**src/rtl/mem_access_pkg.sv**
```systemverilog
// mem_access_pkg: shared state encoding, op encoding and address-range
// constants for the memory access controller.
package mem_access_pkg;

  // State encoding, 3 bits
  localparam logic [2:0] ST_IDLE   = 3'd0;
  localparam logic [2:0] ST_SETUP  = 3'd1;
  localparam logic [2:0] ST_STROBE = 3'd2;
  localparam logic [2:0] ST_HOLD   = 3'd3;
  localparam logic [2:0] ST_RESP   = 3'd4;

  typedef enum logic [2:0] {
    IDLE   = ST_IDLE,
    SETUP  = ST_SETUP,
    STROBE = ST_STROBE,
    HOLD   = ST_HOLD,
    RESP   = ST_RESP
  } state_t;

  // Memory decodes addr[ADDR_MSB_LIMIT-1:0]; anything above is out of range
  localparam int ADDR_MSB_LIMIT = 12;

  // Op encoding (req_write value)
  localparam logic OP_READ  = 1'b0;
  localparam logic OP_WRITE = 1'b1;

  // True when the word address has bits set above the memory window
  function automatic logic addr_out_of_range(input logic [31:0] addr);
    return addr[31:ADDR_MSB_LIMIT] != '0;
  endfunction

endpackage

```
**src/rtl/mem_access_ctrl_if.sv**
```systemverilog
// mem_access_ctrl_if: request/response handshake plus the level-sensitive
// memory bus. slave = controller side, master = datapath/memory side.
interface mem_access_ctrl_if;
  logic        req_valid;
  logic        req_ready;
  logic        req_write;
  logic [31:0] req_addr;
  logic [31:0] req_wdata;
  logic        resp_valid;
  logic        resp_ready;
  logic [31:0] resp_rdata;
  logic        resp_err;
  logic        mem_ren;
  logic        mem_wen;
  logic [31:0] mem_addr;
  logic [31:0] mem_din;
  logic [31:0] mem_dout;

  modport slave (
    input  req_valid, req_write, req_addr, req_wdata, resp_ready, mem_dout,
    output req_ready, resp_valid, resp_rdata, resp_err,
    output mem_ren, mem_wen, mem_addr, mem_din
  );

  modport master (
    output req_valid, req_write, req_addr, req_wdata, resp_ready, mem_dout,
    input  req_ready, resp_valid, resp_rdata, resp_err,
    input  mem_ren, mem_wen, mem_addr, mem_din
  );
endinterface

```
**src/rtl/mem_access_ctrl_strobe_timer.sv**
```systemverilog
// strobe_timer: 4-bit loadable down-counter that sets the strobe dwell.
// load has priority over en; done is high while the count is zero.
module strobe_timer (
  input  logic       clock,
  input  logic       reset,
  input  logic       load,
  input  logic [3:0] load_value,
  input  logic       en,
  output logic       done
);
  logic [3:0] count_reg;

  // Count down from the loaded value, saturating at zero
  always_ff @(posedge clock) begin
    if (!reset) begin
      count_reg <= 4'd0;
    end else if (load) begin
      count_reg <= load_value;
    end else if (en && (count_reg != 4'd0)) begin
      count_reg <= count_reg - 4'd1;
    end
  end

  assign done = (count_reg == 4'd0);
endmodule

```
**src/rtl/mem_access_ctrl.sv**
```systemverilog
// mem_access_ctrl: single-outstanding initiator for a level-sensitive
// single-port memory. Sequences SETUP -> STROBE -> HOLD so addr/din are
// stable around every strobe, then returns a completion.
// Optional feature macro: MEM_ACCESS_RANGE_CHECK_EN (reject addr[31:12]!=0).
module mem_access_ctrl
  import mem_access_pkg::*;
#(
  parameter int STROBE_CYCLES = 1   // legal range 1..15
) (
  input  logic              clock,
  input  logic              reset,
  mem_access_ctrl_if.slave  bus
);

`ifdef MEM_ACCESS_RANGE_CHECK_EN
  localparam bit RANGE_CHECK_EN = 1'b1;
`else
  localparam bit RANGE_CHECK_EN = 1'b0;
`endif

  localparam logic [3:0] STROBE_LOAD = 4'(STROBE_CYCLES - 1);

  state_t      state_reg;
  logic        op_reg;
  logic        mem_ren_reg;
  logic        mem_wen_reg;
  logic [31:0] mem_addr_reg;
  logic [31:0] mem_din_reg;
  logic        resp_valid_reg;
  logic [31:0] resp_rdata_reg;
  logic        resp_err_reg;
  logic        timer_done;

  // Dwell counter is loaded in SETUP and runs during STROBE
  strobe_timer u_strobe_timer (
    .clock      (clock),
    .reset      (reset),
    .load       (state_reg == SETUP),
    .load_value (STROBE_LOAD),
    .en         (state_reg == STROBE),
    .done       (timer_done)
  );

  // Access sequencer with registered strobes, bus and response outputs
  always_ff @(posedge clock) begin
    if (!reset) begin
      state_reg      <= IDLE;
      op_reg         <= OP_READ;
      mem_ren_reg    <= 1'b0;
      mem_wen_reg    <= 1'b0;
      mem_addr_reg   <= '0;
      mem_din_reg    <= '0;
      resp_valid_reg <= 1'b0;
      resp_rdata_reg <= '0;
      resp_err_reg   <= 1'b0;
    end else begin
      case (state_reg)
        IDLE: begin
          if (bus.req_valid) begin
            resp_rdata_reg <= '0;
            resp_err_reg   <= 1'b0;
            if (RANGE_CHECK_EN && addr_out_of_range(bus.req_addr)) begin
              // Rejected: memory bus is left untouched
              resp_err_reg   <= 1'b1;
              resp_valid_reg <= 1'b1;
              state_reg      <= RESP;
            end else begin
              mem_addr_reg <= bus.req_addr;
              mem_din_reg  <= bus.req_wdata;
              op_reg       <= bus.req_write;
              state_reg    <= SETUP;
            end
          end
        end
        SETUP: begin
          mem_ren_reg <= (op_reg == OP_READ);
          mem_wen_reg <= (op_reg == OP_WRITE);
          state_reg   <= STROBE;
        end
        STROBE: begin
          if (timer_done) begin
            // Read data is sampled while ren is still high
            mem_ren_reg <= 1'b0;
            mem_wen_reg <= 1'b0;
            if (op_reg == OP_READ) begin
              resp_rdata_reg <= bus.mem_dout;
            end
            state_reg <= HOLD;
          end
        end
        HOLD: begin
          resp_valid_reg <= 1'b1;
          state_reg      <= RESP;
        end
        RESP: begin
          if (bus.resp_ready) begin
            resp_valid_reg <= 1'b0;
            state_reg      <= IDLE;
          end
        end
        default: begin
          state_reg <= IDLE;
        end
      endcase
    end
  end

  assign bus.req_ready  = reset && (state_reg == IDLE);
  assign bus.mem_ren    = mem_ren_reg;
  assign bus.mem_wen    = mem_wen_reg;
  assign bus.mem_addr   = mem_addr_reg;
  assign bus.mem_din    = mem_din_reg;
  assign bus.resp_valid = resp_valid_reg;
  assign bus.resp_rdata = resp_rdata_reg;
  assign bus.resp_err   = resp_err_reg;

endmodule

```
**src/flat_wrapper.sv**
```systemverilog
// flat-port wrapper written by rule: the top's interface ports become plain ports
module mem_access_ctrl_flat import mem_access_pkg::*;
#(
  parameter int STROBE_CYCLES = 1                       
)
  (clock, reset, bus_req_valid, bus_req_write, bus_req_addr, bus_req_wdata, bus_resp_ready, bus_mem_dout, bus_req_ready, bus_resp_valid, bus_resp_rdata, bus_resp_err, bus_mem_ren, bus_mem_wen, bus_mem_addr, bus_mem_din);
  mem_access_ctrl_if bus_i ();
  input  logic clock;
  input  logic reset;
  input wire logic [$bits(bus_i.req_valid)-1:0] bus_req_valid;
  input wire logic [$bits(bus_i.req_write)-1:0] bus_req_write;
  input wire logic [$bits(bus_i.req_addr)-1:0] bus_req_addr;
  input wire logic [$bits(bus_i.req_wdata)-1:0] bus_req_wdata;
  input wire logic [$bits(bus_i.resp_ready)-1:0] bus_resp_ready;
  input wire logic [$bits(bus_i.mem_dout)-1:0] bus_mem_dout;
  output wire logic [$bits(bus_i.req_ready)-1:0] bus_req_ready;
  output wire logic [$bits(bus_i.resp_valid)-1:0] bus_resp_valid;
  output wire logic [$bits(bus_i.resp_rdata)-1:0] bus_resp_rdata;
  output wire logic [$bits(bus_i.resp_err)-1:0] bus_resp_err;
  output wire logic [$bits(bus_i.mem_ren)-1:0] bus_mem_ren;
  output wire logic [$bits(bus_i.mem_wen)-1:0] bus_mem_wen;
  output wire logic [$bits(bus_i.mem_addr)-1:0] bus_mem_addr;
  output wire logic [$bits(bus_i.mem_din)-1:0] bus_mem_din;
  assign bus_i.req_valid = bus_req_valid;
  assign bus_i.req_write = bus_req_write;
  assign bus_i.req_addr = bus_req_addr;
  assign bus_i.req_wdata = bus_req_wdata;
  assign bus_i.resp_ready = bus_resp_ready;
  assign bus_i.mem_dout = bus_mem_dout;
  assign bus_req_ready = bus_i.req_ready;
  assign bus_resp_valid = bus_i.resp_valid;
  assign bus_resp_rdata = bus_i.resp_rdata;
  assign bus_resp_err = bus_i.resp_err;
  assign bus_mem_ren = bus_i.mem_ren;
  assign bus_mem_wen = bus_i.mem_wen;
  assign bus_mem_addr = bus_i.mem_addr;
  assign bus_mem_din = bus_i.mem_din;
  mem_access_ctrl #(.STROBE_CYCLES(STROBE_CYCLES)) u_core (.clock(clock), .reset(reset), .bus(bus_i));
endmodule
```
**config.mk**
```make
export PLATFORM = asap7
export DESIGN_NAME = mem_access_ctrl_flat
export DESIGN_NICKNAME = d
export VERILOG_FILES = /design/src/rtl/mem_access_pkg.sv /design/src/rtl/mem_access_ctrl_if.sv /design/src/rtl/mem_access_ctrl_strobe_timer.sv /design/src/rtl/mem_access_ctrl.sv /design/src/flat_wrapper.sv
export SDC_FILE = /design/constraint.sdc
export NUM_CORES = 1
export LEC_CHECK = 0
export CORE_ASPECT_RATIO = 1.75
export CORE_UTILIZATION = 60
export CORNER = TC
export DETAILED_ROUTE_END_ITERATION = 6
export DONT_BUFFER_PORTS = 1
export PLACE_DENSITY = 0.78
export SYNTH_ARGS = -nofsm -noshare
export SYNTH_HDL_FRONTEND = slang
export SYNTH_SLANG_ARGS = --single-unit
```
**constraint.sdc**
```tcl
# times in ps, capacitances in fF
create_clock -name clock -period 350 [get_ports clock]
set_input_delay 35 -clock clock [delete_from_list [all_inputs] [get_ports clock]]
set_output_delay 35 -clock clock [all_outputs]
set_load 2 [all_outputs]
```
## Yosys cells after proc, flatten, opt, wreduce, memory -nomap -nowiden

Cells that the tools add are included.

- Output and inout bits: 101
- Bits in writable memories: 0
- Input bits: 101
- Bits in latches: 0
- Memory bits (read-only): 0
- Word-level logic and storage cells: 47
- Memories: 0
- Flip-flop bits (word level): 107

- Multiply operators: 0
- Add/sub/neg operators: 1
- Reduce and logical (&&, ||, !) cells: 14
- Equality and inequality tests: 8
- Shift operators: 0
- Div/mod/pow operators: 0
- Bitwise operators: 2
- Magnitude comparators: 0
- Mux-type cells: 13

Operators with widths:

| kind | count |
|---|---|
| $mux W32 | 3 |
| $pmux W32 S2 | 1 |
| $pmux W3 S5 | 1 |
| $mux W3 | 3 |
| $eq A3 B2 Y1 const B | 2 |
| $ne A2 B2 Y1 const B | 3 |
| $pmux W1 S2 | 3 |
| $reduce_and A2 Y1 | 3 |
| $reduce_bool A2 Y1 | 3 |
| $logic_not A4 Y1 | 1 |
| $reduce_and A4 Y1 | 1 |
| $reduce_bool A4 Y1 | 1 |
| $sub A4 B1 Y4 const B | 1 |
| $eq A3 B1 Y1 const B | 1 |
| $eq A3 B3 Y1 const B | 1 |
| $logic_not A3 Y1 | 1 |
| $reduce_and A3 Y1 | 1 |
| $logic_and A1 B1 Y1 | 2 |
| $mux W1 | 2 |
| $ne A2 B1 Y1 const B | 1 |
| $not A1 Y1 | 2 |
| $reduce_or A2 Y1 | 1 |

## Longest topological paths before layout

- Depth after elaboration: 3
- Depth in mapped cells: 7

## Hierarchy

A second synthesis with hierarchy kept.

- Cell total of the unflattened synthesis: 457
- Area, all modules: 62.781 um2

Modules (own cells, without submodules):

| module | cells each | seq. area each (um2) | area each (um2) | times used |
|---|---|---|---|---|
| mem_access_ctrl | 432 | 30.035 | 59.428 | 1 |
| strobe_timer | 25 | 1.166 | 3.353 | 1 |

## Worst setup path after synthesis

Ideal clock, no wire load.

- Path type: register to register
- Start: reg u_core.u_strobe_timer.count_reg[0]
- End: reg u_core.resp_rdata_reg[25] (netlist: u_core.bus.resp_rdata[25])
- Data required time: 333.0 ps
- Arrival: 232.8 ps
- Slack: 100.2 ps
- Clock period less this slack: 249.8 ps
- Library setup time: 17.0 ps
- Stages on the path, launching flop included: 6
- Buffers on the path: 1
- Cell sequence: DFFHQNx1 AND4x2 AND4x2 BUFx6f OA211x2 AO21x2

- Cells in the longest elaborated chain, start to end: 3

Ends and longest elaborated chain:

| element | RTL line | text |
|---|---|---|
| start: declaration | mem_access_ctrl_strobe_timer.sv:11 | `logic [3:0] count_reg;` |
| start signal: assignment | mem_access_ctrl_strobe_timer.sv:18 | `count_reg <= load_value;` |
| start signal: assignment | mem_access_ctrl_strobe_timer.sv:20 | `count_reg <= count_reg - 4'd1;` |
| $logic_not A4 Y1 | mem_access_ctrl_strobe_timer.sv:24 | `assign done = (count_reg == 4'd0);` |
| $ne A2 B1 Y1 (no source line) | -- |  |
| $reduce_and A4 Y1 (no source line) | -- |  |
| end signal: assignment | mem_access_ctrl.sv:86 | `resp_rdata_reg <= bus.mem_dout;` |
| end: declaration | mem_access_ctrl.sv:30 | `logic [31:0] resp_rdata_reg;` |

Every way passes these cells.
A chain may end at the register's enable or synchronous reset.

## Worst setup path in the final report

- Start: reg u_core.u_strobe_timer.count_reg[0]
- End: reg u_core.resp_rdata_reg[21] (netlist: u_core.bus.resp_rdata[21])

Same word-level chain as after synthesis.

==> flow_summary.toml <==
[detailed_routing]
drt_iter0_drc = 90
route.detailed.drc = 0
vias = 4812
dr.pass1.iters = 4
wirelength_mm = 1.44
avgRoutedWirePerCell_microns = 2.04
avgViaCountPerCell = 6.83
ant_nets = 0

[floorplanning]
coreArea_sq_um = 109
pin_count = 202
initial_core_util_pct = 61.6
die_y_microns = 16.0
num_rows = 51
design.die.area_sq_um = 160
die_w_microns = 10.0

[power]
leakagePower_nw = 72.8
powerDensity_nw_per_um2 = 13500
ir_drop_mv = 4.09

[placed_design]
gp_congestion = 0.562
io_buffers = 0
dpl.hpwl_microns = 987

[global_routing]
grt_pass1_wl_mm = 2.05
grt_pass1_vias = 4187
grt_util_m3_pct = 19.9
grt_overflow = 0
grt_use_total_pct = 10.0
grtUsagem4_pct = 5.71
grtUsagem2_pct = 17.6
grt_max_degree = 103
gr-max-usage-layer = "M3"

[clock_tree]
clk_latency_ps = 67
h-tree-depth = 3
ctsRootBufferMaster = "BUFx4"
cts_sinks = 107
post-cts-setup-buffers = 0
path_clk_slew_ps = 31
cts_tree = "done"
numCtsBuffers = 9
clockBufferDepth = 2

[setup_path]
crit_chain = "AND4x2 -> AND4x2 -> NOR2x2 -> AO21x2"
max_stage_delay_ps = 76
path_common_cell = "AND4x2"
worstSetupPathType = "flop to flop"
crit_required_ps = 415
critPathTopFamily = "simple AND/OR/NAND/NOR gates"
end_kind = "flop"
cp.arrival_ps = 369
slowest_stage = "DFFHQNx1"
critPathLaunchType = "flop"
critPathMaxFanout = 32
cp_num_buf_inv = 0

[outcome]
outcome = "finished clean"

[cells_and_area]
num-fill-cells = 504
mostFrequentLayoutCells = "107 x DFFHQNx1, 106 x INVx1, 97 x OA211x2, 96 x BUFx2, 65 x OR2x2"
seqCellArea_sq_um = 31.2
drive_above_1_share_pct = 59.4
area_growth_pct = 13.8
fin_nets = 699
num_antenna_cells = 0
multi_input_area_sq_um = 27.4
final_common_cell = "DFFHQNx1"
fin_util_pct = 70.1

[logic_synthesis]
synthCells = 525
seq_area_frac_synth_pct = 46.3
syn_nets = 626
synth_area_leaders = "DFFHQNx1 46%, OA211x2 17%, OR2x2 8.4%, INVx1 6.9%, AND2x2 4.5%"
synth_area_sq_um = 67.3
yosysTopAreaCell = "DFFHQNx1"
ys_types = 26
synth_top_area_share_pct = 46.3
synth.avg_cell_area_sq_um = 0.128
ys_ff_latch = 107
ys_warn_count = 1

[job]
drv_cap = 0

[sta]
worstMarginPinSlew_ps = 115
rsz0062_at_grt = "no"
slew_headroom_pct = 64.2
clock.fmax_mhz = 3280
period_minus_slack_ps = 305
min_period_over_period_pct = 87.0
finalClockSkew_ps = 4.93
setup_viol = 0
final_max_slew_viol_count = 0
setup_tns_ps = 0
hold_viol = 0

[min_path]
hp-class = "input pin to flop"
[power by group]
part           internal (mW)  total, mW  leakage, nW  switching, mW
Clock                 0.0912      0.218         2.56          0.127
Combinational          0.139      0.328         46.3          0.188
Sequential             0.466      0.490         23.9         0.0237
Total                  0.697       1.04         72.8          0.339
[synthesized netlist by cell type]
master / instances
AND2x2: 35
AND2x4: 1
AND3x1: 10
AND4x2: 4
AO21x1: 5
AO21x2: 30
AO32x1: 2
AOI211x1: 1
AOI21x1: 2
BUFx2: 22
BUFx3: 2
BUFx4f: 9
BUFx6f: 8
DFFHQNx1: 107
INVx1: 106
INVx2: 1
NAND2x1: 3
NAND2x2: 1
NOR2x1: 2
NOR2x2: 1
OA211x2: 97
OA21x2: 4
OAI21x1: 2
OR2x2: 65
OR3x1: 4
TIELOx1: 1
[layer usage]
metal  up-vias  wire length, microns
M1        1841                     -
M2        2451                   422
M3         391                   716
M4         127                   193
M5           2                   105
M6           0                     0
M7           -                     0
[per-stage QoR]
step	std cells	area, sq um	power (mW)	setup slack [ps]	hold WS [ps]
floorplan	525	67.3	0.816	100	44.2
global placement	593	67.1	0.805	60.9	43.8
detailed placement	593	67.1	0.809	56.4	44.3
CTS	632	71.3	1.02	52.2	0.0599
global route	705	76.6	1.06	39.7	-0.136
finish	705	76.6	1.04	45.4	3.32
[timing repair]
item | 4_1_cts | 5_1_grt
hold buffers | 23 | 73
endpoints found under the setup margin | 0 | 0
hold endpoints to repair | 101 | 73
[cell families (layout without fill, tap and decap cells)]
group           after synthesis  count (layout)  synth area share, %
compound gates              143             143                 23.9
buf+inv                     148             226                 12.9
flops                       107             107                 46.3
other cells                   1               1               0.0649
simple gates                126             126                 16.8
[worst paths after layout]
kind | start | endpoint | slack, ps | cells after the start
hold / removal | bus_req_addr[8] | u_core.bus.mem_addr[8]$_SDFFE_PN0P_ | 3 | 2
setup reg to reg | u_core.u_strobe_timer.count_reg[0]$_SDFFE_PP0P_ | u_core.bus.resp_rdata[21]$_SDFFE_PN0P_ | 45 | 4
setup / recovery | u_core.u_strobe_timer.count_reg[0]$_SDFFE_PP0P_ | u_core.bus.resp_rdata[21]$_SDFFE_PN0P_ | 45 | 4
hold reg to reg | u_core.u_strobe_timer.count_reg[3]$_SDFFE_PP0P_ | u_core.u_strobe_timer.count_reg[3]$_SDFFE_PP0P_ | 67 | 2
[cell type report]
cell class	instances	share of cell area (%)
clock inverter	4	1.12
tap	102	3.88
sequential	107	40.7
tie	1	0.0571
timing repair buffer	103	10.3
clock buffer	12	2.02
inverter	107	6.13
multi-input combinational	269	35.8
No activity file was read; power rests on OpenSTA's default activity.
